==> config.mk <==
export PLATFORM = asap7
export DESIGN_NAME = time_set_sequencer
export DESIGN_NICKNAME = d
export VERILOG_FILES = /design/src/rtl/time_set_sequencer_pkg.sv /design/src/rtl/time_set_sequencer_btn_debounce.sv /design/src/rtl/time_set_sequencer.sv
export SDC_FILE = /design/constraint.sdc
export NUM_CORES = 1
export LEC_CHECK = 0
export BUFFER_PORTS_ARGS = -buffer_cell BUFx4_ASAP7_75t_R
export CAP_MARGIN = 30
export CELL_PAD_IN_SITES_DETAIL_PLACEMENT = 2
export CELL_PAD_IN_SITES_GLOBAL_PLACEMENT = 2
export CORE_MARGIN = 1
export CORE_UTILIZATION = 43
export CORNER = WC
export CTS_BUF_LIST = BUFx2_ASAP7_75t_R
export CTS_CLUSTER_DIAMETER = 25
export DETAILED_ROUTE_END_ITERATION = 12
export PLACE_DENSITY = 0.95
export RECOVER_POWER = 25
export SYNTH_ARGS = -nofsm -noshare
export SYNTH_HDL_FRONTEND = slang
export SYNTH_SLANG_ARGS = --single-unit
==> constraint.sdc <==
# times in ps, capacitances in fF
create_clock -name CLK -period 900 [get_ports CLK]
set_input_delay 180 -clock CLK [delete_from_list [all_inputs] [get_ports CLK]]
set_output_delay 180 -clock CLK [all_outputs]
set_load 1 [all_outputs]
==> src/rtl/time_set_sequencer_pkg.sv <==
// -----------------------------------------------------------------------------
// time_set_sequencer_pkg
// Shared definitions for the time-setting sequencer: field-select codes, FSM
// state encoding, BCD range limits and the BCD seed/step helpers used by all
// three time fields.
// -----------------------------------------------------------------------------
package time_set_sequencer_pkg;

    // Field codes driven on set_sel.
    localparam logic [1:0] SEL_SEC  = 2'd0;
    localparam logic [1:0] SEL_MIN  = 2'd1;
    localparam logic [1:0] SEL_HOUR = 2'd2;
    localparam logic [1:0] SEL_NONE = 2'd3;

    // Largest legal value of each field, in packed BCD.
    localparam logic [7:0] HOUR_MAX_BCD   = 8'h23;
    localparam logic [7:0] MINSEC_MAX_BCD = 8'h59;

    typedef enum logic [2:0] {
        IDLE,
        EDIT_H,
        EDIT_M,
        EDIT_S,
        LOAD_H,
        LOAD_M,
        LOAD_S
    } state_t;

    // Sanitise a live-time digit pair before editing starts: a tens digit
    // above the field's limit or a non-decimal ones digit seeds 00.
    function automatic logic [7:0] bcd_seed(input logic [3:0] tens,
                                            input logic [3:0] ones,
                                            input logic [7:0] max_bcd);
        return (tens > max_bcd[7:4] || ones > 4'd9) ? 8'h00 : {tens, ones};
    endfunction

    // One wrapping BCD step within [00, max_bcd]. Anything at or above the
    // limit wraps to 00 on increment, so a seed such as hour 27 still recovers.
    function automatic logic [7:0] bcd_step(input logic [7:0] val,
                                            input logic [7:0] max_bcd,
                                            input logic       up);
        logic [7:0] res;
        res = val;
        if (up) begin
            if (val >= max_bcd)
                res = 8'h00;
            else if (val[3:0] >= 4'd9)
                res = {val[7:4] + 4'd1, 4'd0};
            else
                res = {val[7:4], val[3:0] + 4'd1};
        end else begin
            if (val == 8'h00)
                res = max_bcd;
            else if (val[3:0] == 4'd0)
                res = {val[7:4] - 4'd1, 4'd9};
            else
                res = {val[7:4], val[3:0] - 4'd1};
        end
        return res;
    endfunction

endpackage

==> src/rtl/time_set_sequencer_btn_debounce.sv <==
// -----------------------------------------------------------------------------
// btn_debounce
// Single push-button debouncer. The raw input must stay high for DEB_CYCLES
// consecutive CLK samples before the press is accepted; any low sample clears
// the count. raw is expected to be synchronous to CLK already.
//
// Ports:
//   CLK    system clock
//   RST    synchronous reset, active-high
//   raw    button input
//   level  debounced level, high from the accepting cycle until release
//   press  one-cycle pulse, the cycle after DEB_CYCLES consecutive highs
// -----------------------------------------------------------------------------
module btn_debounce #(
    parameter int unsigned DEB_CYCLES = 4
) (
    input  logic CLK,
    input  logic RST,
    input  logic raw,
    output logic level,
    output logic press
);

    localparam int unsigned CW = $clog2(DEB_CYCLES + 1);

    logic [CW-1:0] cnt;

    // NOTE: clocked state is written with non-blocking assignments so every
    // register samples pre-edge values, independent of statement order.
    always_ff @(posedge CLK) begin
        if (RST || !raw) begin
            cnt   <= '0;
            level <= 1'b0;
            press <= 1'b0;
        end else if (cnt == CW'(DEB_CYCLES - 1)) begin
            // Counter saturates at DEB_CYCLES, so the pulse cannot recur
            // until a low sample re-arms it.
            cnt   <= CW'(DEB_CYCLES);
            level <= 1'b1;
            press <= 1'b1;
        end else begin
            if (cnt != CW'(DEB_CYCLES))
                cnt <= cnt + 1'b1;
            press <= 1'b0;
        end
    end

endmodule

==> src/rtl/time_set_sequencer.sv <==
// -----------------------------------------------------------------------------
// time_set_sequencer
// Turns four raw buttons into the counter chain's time-setting controls.
// mode enters edit (seeding from the live time) and cycles hour/min/sec,
// inc/dec adjust the selected field with wrapping BCD arithmetic, ok commits
// as three single-cycle loads (hour, minute, second). The clock is frozen
// (run_en = 0) from entry into edit until the last load has been issued.
//
// Optional build macro: SET_AUTOREPEAT_EN -- a held inc/dec adds one further
// step every REPEAT_CYCLES cycles after the initial step.
//
// Ports:
//   CLK, RST            clock, synchronous active-high reset
//   btn_mode/inc/dec/ok raw buttons
//   cur_hh..cur_sl      live time, BCD digits
//   set_high, set_low   tens/ones digit shown or loaded
//   set_sel             field: 0 sec, 1 min, 2 hour, 3 none
//   set_load            one-cycle load strobe for the field on set_sel
//   run_en              1 = clock counts, 0 = frozen
//   editing             high in every EDIT and LOAD state
// -----------------------------------------------------------------------------
module time_set_sequencer
    import time_set_sequencer_pkg::*;
#(
    parameter int unsigned DEB_CYCLES    = 4,
    parameter int unsigned REPEAT_CYCLES = 8
) (
    input  logic       CLK,
    input  logic       RST,
    input  logic       btn_mode,
    input  logic       btn_inc,
    input  logic       btn_dec,
    input  logic       btn_ok,
    input  logic [3:0] cur_hh,
    input  logic [3:0] cur_hl,
    input  logic [3:0] cur_mh,
    input  logic [3:0] cur_ml,
    input  logic [3:0] cur_sh,
    input  logic [3:0] cur_sl,
    output logic [3:0] set_high,
    output logic [3:0] set_low,
    output logic [1:0] set_sel,
    output logic       set_load,
    output logic       run_en,
    output logic       editing
);

    logic press_mode, press_inc, press_dec, press_ok;
    logic lvl_mode, lvl_inc, lvl_dec, lvl_ok;

    btn_debounce #(.DEB_CYCLES(DEB_CYCLES)) u_deb_mode (
        .CLK(CLK), .RST(RST), .raw(btn_mode), .level(lvl_mode), .press(press_mode));
    btn_debounce #(.DEB_CYCLES(DEB_CYCLES)) u_deb_inc (
        .CLK(CLK), .RST(RST), .raw(btn_inc), .level(lvl_inc), .press(press_inc));
    btn_debounce #(.DEB_CYCLES(DEB_CYCLES)) u_deb_dec (
        .CLK(CLK), .RST(RST), .raw(btn_dec), .level(lvl_dec), .press(press_dec));
    btn_debounce #(.DEB_CYCLES(DEB_CYCLES)) u_deb_ok (
        .CLK(CLK), .RST(RST), .raw(btn_ok), .level(lvl_ok), .press(press_ok));

    // Only inc/dec levels matter (and only for auto-repeat).
    logic unused_lvl;
    assign unused_lvl = lvl_mode ^ lvl_ok;

    state_t     state;
    logic [7:0] eh, em, es;

    logic       is_edit;
    logic       step_req, step_up;
    logic [7:0] field_val, field_max, stepped;
    logic [7:0] seed_h, seed_m, seed_s;

    assign is_edit = (state == EDIT_H) || (state == EDIT_M) || (state == EDIT_S);

    assign seed_h = bcd_seed(cur_hh, cur_hl, HOUR_MAX_BCD);
    assign seed_m = bcd_seed(cur_mh, cur_ml, MINSEC_MAX_BCD);
    assign seed_s = bcd_seed(cur_sh, cur_sl, MINSEC_MAX_BCD);

`ifdef SET_AUTOREPEAT_EN
    localparam int unsigned RW = $clog2(REPEAT_CYCLES + 1);

    logic [RW-1:0] rpt_cnt;
    logic          any_press, hold_one, rpt_fire;

    // Exactly one of inc/dec held in an edit state, with no fresh press this
    // cycle: a fresh press (including a field change) restarts the period.
    assign any_press = press_mode | press_inc | press_dec | press_ok;
    assign hold_one  = is_edit && (lvl_inc ^ lvl_dec) && !any_press;
    assign rpt_fire  = hold_one && (rpt_cnt == RW'(REPEAT_CYCLES - 1));

    always_ff @(posedge CLK) begin
        if (RST || !hold_one || rpt_fire)
            rpt_cnt <= '0;
        else
            rpt_cnt <= rpt_cnt + 1'b1;
    end

    assign step_req = (press_inc ^ press_dec) | rpt_fire;
    assign step_up  = (press_inc ^ press_dec) ? press_inc : lvl_inc;
`else
    assign step_req = press_inc ^ press_dec;
    assign step_up  = press_inc;

    logic unused_rpt;
    assign unused_rpt = ^{lvl_inc, lvl_dec, REPEAT_CYCLES[0]};
`endif

    // Value and limit of the field currently being edited.
    always_comb begin
        // NOTE: defaults first, so every path assigns both outputs and no
        // latch is inferred.
        field_val = eh;
        field_max = HOUR_MAX_BCD;
        case (state)
            EDIT_M: begin
                field_val = em;
                field_max = MINSEC_MAX_BCD;
            end
            EDIT_S: begin
                field_val = es;
                field_max = MINSEC_MAX_BCD;
            end
            default: ;
        endcase
    end

    assign stepped = bcd_step(field_val, field_max, step_up);

    // State, edit registers and registered outputs. Each transition sets the
    // outputs that describe the state being entered.
    always_ff @(posedge CLK) begin
        if (RST) begin
            state    <= IDLE;
            eh       <= 8'h00;
            em       <= 8'h00;
            es       <= 8'h00;
            set_high <= 4'd0;
            set_low  <= 4'd0;
            set_sel  <= SEL_NONE;
            set_load <= 1'b0;
            run_en   <= 1'b1;
            editing  <= 1'b0;
        end else begin
            set_load <= 1'b0;
            case (state)
                IDLE: begin
                    if (press_mode) begin
                        eh                  <= seed_h;
                        em                  <= seed_m;
                        es                  <= seed_s;
                        {set_high, set_low} <= seed_h;
                        set_sel             <= SEL_HOUR;
                        run_en              <= 1'b0;
                        editing             <= 1'b1;
                        state               <= EDIT_H;
                    end
                end

                EDIT_H, EDIT_M, EDIT_S: begin
                    // ok beats mode, mode beats a step.
                    if (press_ok) begin
                        {set_high, set_low} <= eh;
                        set_sel             <= SEL_HOUR;
                        set_load            <= 1'b1;
                        state               <= LOAD_H;
                    end else if (press_mode) begin
                        case (state)
                            EDIT_H: begin
                                {set_high, set_low} <= em;
                                set_sel             <= SEL_MIN;
                                state               <= EDIT_M;
                            end
                            EDIT_M: begin
                                {set_high, set_low} <= es;
                                set_sel             <= SEL_SEC;
                                state               <= EDIT_S;
                            end
                            default: begin
                                {set_high, set_low} <= eh;
                                set_sel             <= SEL_HOUR;
                                state               <= EDIT_H;
                            end
                        endcase
                    end else if (step_req) begin
                        {set_high, set_low} <= stepped;
                        case (state)
                            EDIT_H:  eh <= stepped;
                            EDIT_M:  em <= stepped;
                            default: es <= stepped;
                        endcase
                    end
                end

                LOAD_H: begin
                    {set_high, set_low} <= em;
                    set_sel             <= SEL_MIN;
                    set_load            <= 1'b1;
                    state               <= LOAD_M;
                end

                LOAD_M: begin
                    {set_high, set_low} <= es;
                    set_sel             <= SEL_SEC;
                    set_load            <= 1'b1;
                    state               <= LOAD_S;
                end

                LOAD_S: begin
                    // Counters resume from the just-loaded time.
                    {set_high, set_low} <= 8'h00;
                    set_sel             <= SEL_NONE;
                    run_en              <= 1'b1;
                    editing             <= 1'b0;
                    state               <= IDLE;
                end

                default: state <= IDLE;
            endcase
        end
    end

endmodule

==> results of run 1 <==
[cell usage after synthesis, drive strengths merged]
| library cell | number |
|---|---|
| AND2 | 31 |
| AND3 | 20 |
| AND4 | 9 |
| AO21 | 69 |
| AO221 | 6 |
| AO31 | 1 |
| AO32 | 4 |
| AOI21 | 11 |
| AOI211 | 1 |
| AOI221 | 2 |
| BUF | 54 |
| DFFHQN | 56 |
| INV | 43 |
| NAND2 | 29 |
| NOR2 | 17 |
| NOR3 | 2 |
| OA21 | 35 |
| OA211 | 49 |
| OA22 | 11 |
| OA222 | 2 |
| OA31 | 2 |
| OAI21 | 11 |
| OR2 | 12 |
| OR3 | 12 |
| OR4 | 3 |
| OR5 | 3 |
| XNOR2 | 9 |
| XOR2 | 5 |
[metrics by stage]
stage          power, mW  instances  utilization (%)  worst slack [ps]
2_1_floorplan     0.0709        509                -               337
3_3_place_gp      0.0746        586             45.8               210
3_5_place_dp      0.0749        586             45.8               200
4_1_cts           0.0970        594             46.3               184
5_1_grt           0.0994        594             46.2               153
6_report          0.0969        594             46.2               172
[report_power, final]
part	switching, mW	total, mW	leakage [nW]	internal (mW)
clock network	0.0184	0.0245	7.78	0.00610
registers	0.000848	0.0599	145	0.0590
logic	0.00504	0.0125	794	0.00669
total	0.0242	0.0969	946	0.0718
[critical path, cell delays in order, from the launching register on]
cell and delay, ps:
DFFHQNx1 193, INVx4 72, NAND2x2 82, OA21x2 78, AND4x1 90, AND4x1 58, OA21x2 38, OA21x2 43
OA211x2 42
[routing by layer]
layer,GRT usage (%),part of all wire [%]
M4,2.66,9.3
M5,1.48,1.2
M7,0,0
M6,0,0
M2,23.1,41
M3,19.8,49
[cell type report]
| class | instances | area, um2 | share of cell area [%] |
|---|---|---|---|
| Clock inverter | 2 | 0.146 | 0.231 |
| Clock buffer | 6 | 0.437 | 0.692 |
| Inverter | 43 | 1.94 | 3.07 |
| Tap cell | 86 | 2.51 | 3.97 |
| Sequential cell | 56 | 16.3 | 25.8 |
| Timing Repair Buffer | 45 | 4.48 | 7.08 |
| Multi-Input combinational cell | 356 | 37.4 | 59.1 |
[how the worst min path moves through the flow]
stage                                         from  cells past startpoint  slack (ps)                       end
after floorplan           set_high[0]$_SDFFE_PP0P_                      1          86  set_high[0]$_SDFFE_PP0P_
after detailed placement   set_low[0]$_SDFFE_PP0P_                      1          89   set_low[0]$_SDFFE_PP0P_
after global placement     set_low[0]$_SDFFE_PP0P_                      1          90   set_low[0]$_SDFFE_PP0P_
after CTS                  set_low[0]$_SDFFE_PP0P_                      1          89   set_low[0]$_SDFFE_PP0P_
final                      set_low[0]$_SDFFE_PP0P_                      1          88   set_low[0]$_SDFFE_PP0P_
after global routing      set_high[0]$_SDFFE_PP0P_                      1          93  set_high[0]$_SDFFE_PP0P_
[cells by family after synthesis]
family,after synthesis,synth area share [%]
DFF,56,27.2
buffers and inverters,97,10.6
xor gates and xnor gates,14,3.74
and+or+nand+nor,138,21.1
AOI/OAI and AO/OA,204,37.4
[registers in the layout (all words and copies together) (netlist names), 2 cells and up]
signal and count:
eh 8, em 8, es 8, set_high 4
set_low 4, state 3, u_deb_dec.cnt 3, u_deb_inc.cnt 3
u_deb_mode.cnt 3, u_deb_ok.cnt 3, set_sel 2
==> results.cfg, run 1 <==
[floorplanning]
die_h_um = 13.8
fp-row-count = 43
coreArea_um2 = 137
die_x_um = 13.8
initial_core_util_pct = 43.9
dieArea_um2 = 191
ioPinCount = 43

[global_route]
grt_overflow = 0
grt_pass1_vias = 4408
grt_max_degree = 32
grt_usage_pct = 9.73
grt_pass1_wl_um = 2370

[timing]
setup_violations = 0
relSlewSlack_pct = 25.0
max_freq_mhz = 1370
timing.final.crit_share_pct = 80.9
slew_viol_final = 0
worstMarginPinSlew_ps = 240
fin_crit_ps = 728
fin_skew_ps = 10.3
whs_ps = 88.2
hold_violations = 0
setup-tns-final_ps = 0
rsz0062_at_grt = false

[layout]
area.growth.synth_to_final_pct = 5.25
layout_commonest_cell = AO21x1
final_cell_mix = 68 x AO21x1, 56 x DFFHQNx1, 49 x OA211x2
drive_gt1_share_pct = 42.3
n_fill_cell = 930
final_area_um2 = 63.2
diodes = 0
nets = 537

[pwr]
power.density_mw_per_mm2 = 1530
ir_worst_vdd_v = 0.000849
leakage_nw = 946

[cts]
cts_tree = done
cts_setup_buffers = 0
cts_resized = 0
htree_levels = 2
clk_latency_ps = 94
cts_root_buffer = BUFx2
path_clk_slew_ps = 78
clkSinkCount = 56
cts-buffers-inserted = 5
hold_buffers = 0
cts_buffer_depth = 2

[synth]
synth_area_leaders = DFFHQNx1 27%, AO21x1 9.9%, OA211x2 9.5%
syn-num-nets = 539
synth.largest_area_cell = DFFHQNx1
syn-instance-count = 509
syn_avg_cell_area_um2 = 0.118
synth.cell_area_um2 = 60.0
ys_warn_count = 1
yosysUniqueCellTypes = 36
netlist.area_leader.share_pct = 27.2
ys_seq_area_share_pct = 27.2
ys_ff_latch = 56

[route]
dr.pass1.iters = 4
wl_m3_um = 751
postRouteAntennaNets = 0
drc_errors = 0
m2Wirelength_um = 627
drtIter0Drc = 128
vias_per_cell = 7.73
dr_total_vias = 4593
avgRoutedWirePerCell_um = 2.59
dr_wl_m4_um = 143
routed_wl_um = 1540

[critical_path]
r2r_start = state[1]$_SDFFE_PP0P_
reg2reg_to = es[5]$_SDFFE_PP0P_
startpoint_type = flop
cp-startpoint = state[1]$_SDFFE_PP0P_
cp-endpoint = es[5]$_SDFFE_PP0P_
cp-end-kind = flop
reg2reg_depth = 8
crit_fanout = 18
r2r_slack_ps = 172
path_class = flop to flop
worstPathRequired_ps = 971
arrival_ps = 799

[place]
io_buffers = 42
hpwl_um = 1220
postPlaceCellArea_um2 = 62.6
gp_congestion = 0.613

[job]
maxCapViolCount = 0

[hold_path]
hold_path.class = flop to flop

[status]
outcome = finished clean
No activity file was read; power rests on OpenSTA's default activity.
==> run 2: changes to the inputs <==
--- a/config.mk
+++ b/config.mk
@@ -5,17 +5,18 @@
 export SDC_FILE = /design/constraint.sdc
 export NUM_CORES = 1
 export LEC_CHECK = 0
+export ABC_AREA = 1
 export BUFFER_PORTS_ARGS = -buffer_cell BUFx4_ASAP7_75t_R
 export CAP_MARGIN = 30
 export CELL_PAD_IN_SITES_DETAIL_PLACEMENT = 2
 export CELL_PAD_IN_SITES_GLOBAL_PLACEMENT = 2
 export CORE_MARGIN = 1
-export CORE_UTILIZATION = 43
+export CORE_UTILIZATION = 35
 export CORNER = WC
 export CTS_BUF_LIST = BUFx2_ASAP7_75t_R
 export CTS_CLUSTER_DIAMETER = 25
 export DETAILED_ROUTE_END_ITERATION = 12
-export PLACE_DENSITY = 0.95
+export PLACE_DENSITY = 0.84
 export RECOVER_POWER = 25
 export SYNTH_ARGS = -nofsm -noshare
 export SYNTH_HDL_FRONTEND = slang
==> constraint.sdc (replaced) <==
# times in ps, capacitances in fF
create_clock -name CLK -period 600 [get_ports CLK]
set_input_delay 120 -clock CLK [delete_from_list [all_inputs] [get_ports CLK]]
set_output_delay 120 -clock CLK [all_outputs]
set_load 1 [all_outputs]
==> run 2 against run 1 <==
Compared with the run above:
- the flow now finishes with violations (negative setup slack)
- fmax is 20% higher
- wire length increased by 25%
- critical path depth increased by 7
- synthesized cell count grew 7.9%
- sequential cell count unchanged
- via count up 15%
- sequential power rose by 50%
==> results.cfg, run 2 <==
[layout]
final_util_pct = 42.6
layout_commonest_cell = INVx1
top_regs = eh (8), em (8), es (8)
area.growth.synth_to_final_pct = 20.7
nets = 669
drive_gt1_share_pct = 34.5
diodes = 0
n_fill_cell = 1120
final_cell_count_no_fill = 738
final_cell_mix = 97 x INVx1, 56 x AO21x1, 56 x DFFHQNx1

[synth]
synth.largest_area_cell = DFFHQNx1
synthXorXnorAreaFrac_pct = 1.57
synth.cell_area_um2 = 62.1
syn_avg_cell_area_um2 = 0.113
synth_simple_gate_area_share_pct = 26.9
ys_async_sr_fraction_pct = 0
netlist.area_leader.share_pct = 26.3
synthTopCellsByCount = 100 x INVx1, 57 x AO21x1, 56 x DFFHQNx1
ys_seq_area_share_pct = 26.3
ys_warn_count = 1
synthFlopType = DFFHQNx1
yosysUniqueCellTypes = 35
synth_comb_area_leader = compound AO/OA/AOI/OAI gates
synthAdderAreaFrac_pct = 0
syn-instance-count = 549
synth_compound_area_share_pct = 34.2
yosysMostFrequentCell = INVx1
ys_ff_latch = 56
synth_area_leaders = DFFHQNx1 26%, AOI21x1 8.5%, AO21x1 8.0%
syn-num-nets = 579

[floorplanning]
fp-row-count = 49
die_x_um = 15.3
initial_core_util_pct = 35.3
ioPinCount = 43
dieArea_um2 = 235
coreArea_um2 = 176
die_h_um = 15.3

[pwr]
p_switching_mw = 0.0437
clockPowerShare_pct = 26.7
power_mw = 0.154
p_sw_share_pct = 28.4
p_int_mw = 0.109
power.density_mw_per_mm2 = 2050
p_comb_share_pct = 15.0
ir_worst_vdd_v = 0.000931
leakage_nw = 1120
share_seq_of_total_power_pct = 58.3

[timing]
worstMarginPinSlew_ps = 259
setup_violations = 6
fin_crit_ps = 606
layout_setup_ws_ps = -5.96
rsz0062_at_grt = true
relSlewSlack_pct = 19.2
slew_viol_final = 0
hold_violations = 0
timing.final.crit_share_pct = 101
setup-tns-final_ps = -30.7
max_freq_mhz = 1650
fin_skew_ps = 13.0

[status]
violations = negative setup slack
outcome = finished, violations left

[cts]
cts_tree = done
cts_root_buffer = BUFx2
cts_buffer_depth = 2
cts-buffers-inserted = 5
path_clk_slew_ps = 91
htree_levels = 2
clk_latency_ps = 98
clkSinkCount = 56
hold_buffers = 0

[route]
dr_wl_m4_um = 116
drtIter0Drc = 53
postRouteAntennaNets = 0
m2Wirelength_um = 704
drc_errors = 0
dr.pass1.iters = 4
avgRoutedWirePerCell_um = 2.60
routed_wl_um = 1920
vias_per_cell = 7.17
dr_total_vias = 5289
wl_m3_um = 1060

[place]
io_buffers = 42
hpwl_um = 1360
gp_congestion = 0.596
dp.cells = 690
place_ws_ps = -20.0

[critical_path]
cp-end-kind = flop
startpoint_type = flop
path_class = flop to flop
crit_fanout = 6
cp-startpoint = state[1]$_SDFFE_PP0P_
worstPathRequired_ps = 673
r2r_start = state[1]$_SDFFE_PP0P_
arrival_ps = 679

[hold_path]
min-delay-start = cur_sl[1]
hold_path.class = input pin to flop

[global_route]
grt_overflow = 0
grt_usage_pct = 9.04
grt_max_degree = 38
grt_pass1_vias = 5003
grt_pass1_wl_um = 2640

[job]
maxCapViolCount = 0
## run 2: final timing paths
check                                            end  slack (ps)  depth (start not counted)
worst max-delay path              eh[3]$_SDFFE_PP0P_          -6                         15
worst min-delay path              es[1]$_SDFFE_PP0P_          77                          4
worst max register to register    eh[3]$_SDFFE_PP0P_          -6                         15
worst min register to register  editing$_SDFFE_PP0P_          79                          1
## run 2: metrics by stage
step | cell area (um2) | hold slack, ps
3_5_place_dp | 69.2 | 81.7
3_3_place_gp | 69.2 | 80.2
6_report | 75.0 | 76.9
2_1_floorplan | 62.1 | 75.5
4_1_cts | 71.5 | 73.8
5_1_grt | 75.0 | 69.3
## run 2: layout make-up
type | instances | area (um2) | area share (%)
multi-input combinational | 364 | 39.9 | 53.3
sequential | 56 | 16.3 | 21.8
timing repair buffer | 107 | 10.1 | 13.5
inverter | 105 | 4.86 | 6.48
tap | 98 | 2.86 | 3.81
clock inverter | 3 | 0.496 | 0.661
clock buffer | 5 | 0.365 | 0.486
## run 2: critical path, cell delays in order (launching register included)
cell	delay (ps)
DFFHQNx1	99
BUFx6f	37
INVx8	14
BUFx6f	27
NAND3x2	38
NOR2x1	33
BUFx2	38
INVx1	20
NAND2x1	25
NAND3x1	38
AND2x2	37
OAI21x1	17
NOR3x1	28
NOR2x1	34
OR3x1	68
AOI21x1	23
## run 2: cell families after synthesis
| kind of cell | after synthesis |
|---|---|
| buf+inv | 129 |
| simple gates | 169 |
| compound gates | 189 |
| xor+xnor | 6 |
| flops | 56 |
## run 2: layer usage
metal	GRT usage [%]	share of wire, %	vias up
M5	1.83	1.9	0
M2	19.4	37	3023
M4	1.45	6.0	32
M3	20.5	55	238
M6	0	0	0
M7	0	0	-
M1	-	-	1996
## run 2: power groups by stage
stage               sequential [mW]  combinational [mW]  clock (mW)
floorplan                    0.0928              0.0154           0
global placement             0.0929              0.0211           0
detailed placement           0.0930              0.0215           0
CTS                          0.0897              0.0218      0.0415
global route                 0.0899              0.0242      0.0439
finish                       0.0897              0.0231      0.0410
## run 2: what timing repair did
| item | 4_1_cts | 5_1_grt |
|---|---|---|
| pin swaps | 5 | 39 |
| resized for setup | 7 | 24 |
| setup endpoints to repair | 28 | 30 |
| setup buffers | 12 | 28 |
==> run 3: changes to the inputs <==
--- a/config.mk
+++ b/config.mk
@@ -16,8 +16,10 @@
 export CTS_BUF_LIST = BUFx2_ASAP7_75t_R
 export CTS_CLUSTER_DIAMETER = 25
 export DETAILED_ROUTE_END_ITERATION = 12
-export PLACE_DENSITY = 0.84
+export PLACE_DENSITY = 0.83
 export RECOVER_POWER = 25
 export SYNTH_ARGS = -nofsm -noshare
 export SYNTH_HDL_FRONTEND = slang
+export SYNTH_HIERARCHICAL = 1
+export SYNTH_MINIMUM_KEEP_SIZE = 0
 export SYNTH_SLANG_ARGS = --single-unit
==> run 3 against run 2 <==
Compared with the run above:
- the run still ends with negative setup slack unresolved
- register-to-register slack lost 9 ps
- core utilization is 0.95 points lower
- count of clock-buffer cells in the layout is 1 higher
- sequential cell count did not move
- first-iteration DRC count increased by 72%
- global-route usage decreased by 0.70 points
- wire length is 18% lower
- cell area decreased by 2.2%
- sequential power increased by 38%
- clock skew rose by 0.70 ps
- critical endpoint is now es[5]$_SDFFE_PP0P_
- largest cell class unchanged
==> results.cfg, run 3 <==
[pwr]
p_int_mw = 0.249
leakage_nw = 901
p_switching_mw = 0.206
clockPowerShare_pct = 8.5
p_comb_share_pct = 64.4
p_sw_share_pct = 45.2
power.density_mw_per_mm2 = 6220
ir_worst_vdd_v = 0.00126
share_seq_of_total_power_pct = 27.2

[critical_path]
path_class = flop to flop
worstPathRequired_ps = 669
cp-end-kind = flop
crit_fanout = 7
arrival_ps = 683
startpoint_type = flop

[cts]
cts_buffer_depth = 2
path_clk_slew_ps = 86
cts-buffers-inserted = 5
hold_buffers = 0
htree_levels = 2
clkSinkCount = 56
cts_root_buffer = BUFx2
cts_tree = done
clk_latency_ps = 96

[route]
avgRoutedWirePerCell_um = 2.24
postRouteAntennaNets = 0
dr.pass1.iters = 4
dr_total_vias = 4752
routed_wl_um = 1580
drtIter0Drc = 91
vias_per_cell = 6.74
drc_errors = 0

[status]
violations = negative setup slack
outcome = finished, violations left

[layout]
top_regs = eh (8), em (8), es (8)
final_cell_mix = 91 x INVx1, 56 x DFFHQNx1, 42 x NOR2x1, 42 x AO21x1, 42 x BUFx4
nets = 636
area.growth.synth_to_final_pct = 17.9
layout_commonest_cell = INVx1
drive_gt1_share_pct = 33.8
diodes = 0
final_cell_count_no_fill = 705

[timing]
worstMarginPinSlew_ps = 153
fin_crit_ps = 615
relSlewSlack_pct = 52.1
slew_viol_final = 0
hold_violations = 0
layout_setup_ws_ps = -14.8
max_freq_mhz = 1630
setup_violations = 20
timing.final.crit_share_pct = 102
fin_skew_ps = 13.7
rsz0062_at_grt = true

[global_route]
grt_pass1_vias = 4693
grt_max_degree = 41
grt_pass1_wl_um = 2440
grt_usage_pct = 8.34
grt_overflow = 0

[hold_path]
hold_path.class = flop to flop

[floorplanning]
initial_core_util_pct = 35.4
dieArea_um2 = 235
die_x_um = 15.3
coreArea_um2 = 176
ioPinCount = 43
die_h_um = 15.3
fp-row-count = 49

[synth]
ys_warn_count = 36
synth.cell_area_um2 = 62.2
syn_avg_cell_area_um2 = 0.117
syn-instance-count = 532
syn-num-nets = 562

[place]
dp.cells = 680
hpwl_um = 1270
place_ws_ps = -25.0
io_buffers = 42
gp_congestion = 0.613

[job]
maxCapViolCount = 0
[run 3: final timing paths]
path                              start             endpoint  slack, ps  cells after the start
setup / recovery  state[1]$_SDFFE_PP0P_   es[5]$_SDFFE_PP0P_        -15                     13
hold / removal      run_en$_SDFFE_PP1P_  run_en$_SDFFE_PP1P_         76                      1
setup reg to reg  state[1]$_SDFFE_PP0P_   es[5]$_SDFFE_PP0P_        -15                     13
hold reg to reg     run_en$_SDFFE_PP1P_  run_en$_SDFFE_PP1P_         76                      1
[run 3: cell type report]
cell class / instances / area (um2)
fillers: 1111 / 102
multi-input cells: 353 / 40.4
flip-flops and latches: 56 / 16.3
repair buffers: 88 / 8.18
inverters: 102 / 4.74
well taps: 98 / 2.86
clock buffers: 6 / 0.437
clock inverters: 2 / 0.379
[run 3: worst max-delay path: stages, from the launching register on]
cell	delay [ps]
DFFHQNx1	127
BUFx2	48
BUFx3	41
NOR2x2	39
NAND2x1	31
NAND3x1	36
BUFx3	38
INVx2	19
NAND3x2	34
NOR2x2	30
NAND2x1	22
AOI22x1	25
OR3x1	67
AOI21x1	26
[run 3: per-layer routing]
metal	track usage, %	vias to the layer above	routed length (um)
M6	0	0	0
M5	2.01	0	46
M1	-	1876	-
M2	18.8	2657	625
M7	0	-	0
M4	1.59	47	91
M3	17.8	172	818
[run 3: power groups by stage]
stage / logic [mW] / clock network, mW / registers (mW)
after floorplan: 0.216 / 0 / 0.124
after global placement: 0.263 / 0 / 0.127
after detailed placement: 0.267 / 0 / 0.127
after CTS: 0.279 / 0.0396 / 0.124
after global routing: 0.309 / 0.0418 / 0.125
final: 0.294 / 0.0386 / 0.124
[run 3: timing repair]
item | 4_1_cts | 5_1_grt
pin swaps | 11 | 14
setup buffers | 7 | 10
gates cloned | 0 | 0
endpoints found under the setup margin | 24 | 31
resized for setup | 12 | 22
[run 3: stage by stage]
stage / power (mW) / utilization [%] / cell area (um2) / hold slack (ps) / TNS, ps
after global routing: 0.476 / 41.7 / 73.3 / 68.8 / -681
after CTS: 0.442 / 40.9 / 71.9 / 61.0 / -163
after floorplan: 0.340 / - / 62.2 / 74.4 / 0
after detailed placement: 0.394 / 39.6 / 69.6 / 78.1 / -171
after global placement: 0.390 / 39.6 / 69.6 / 78.0 / -50.2
final: 0.456 / 41.7 / 73.3 / 75.8 / -115
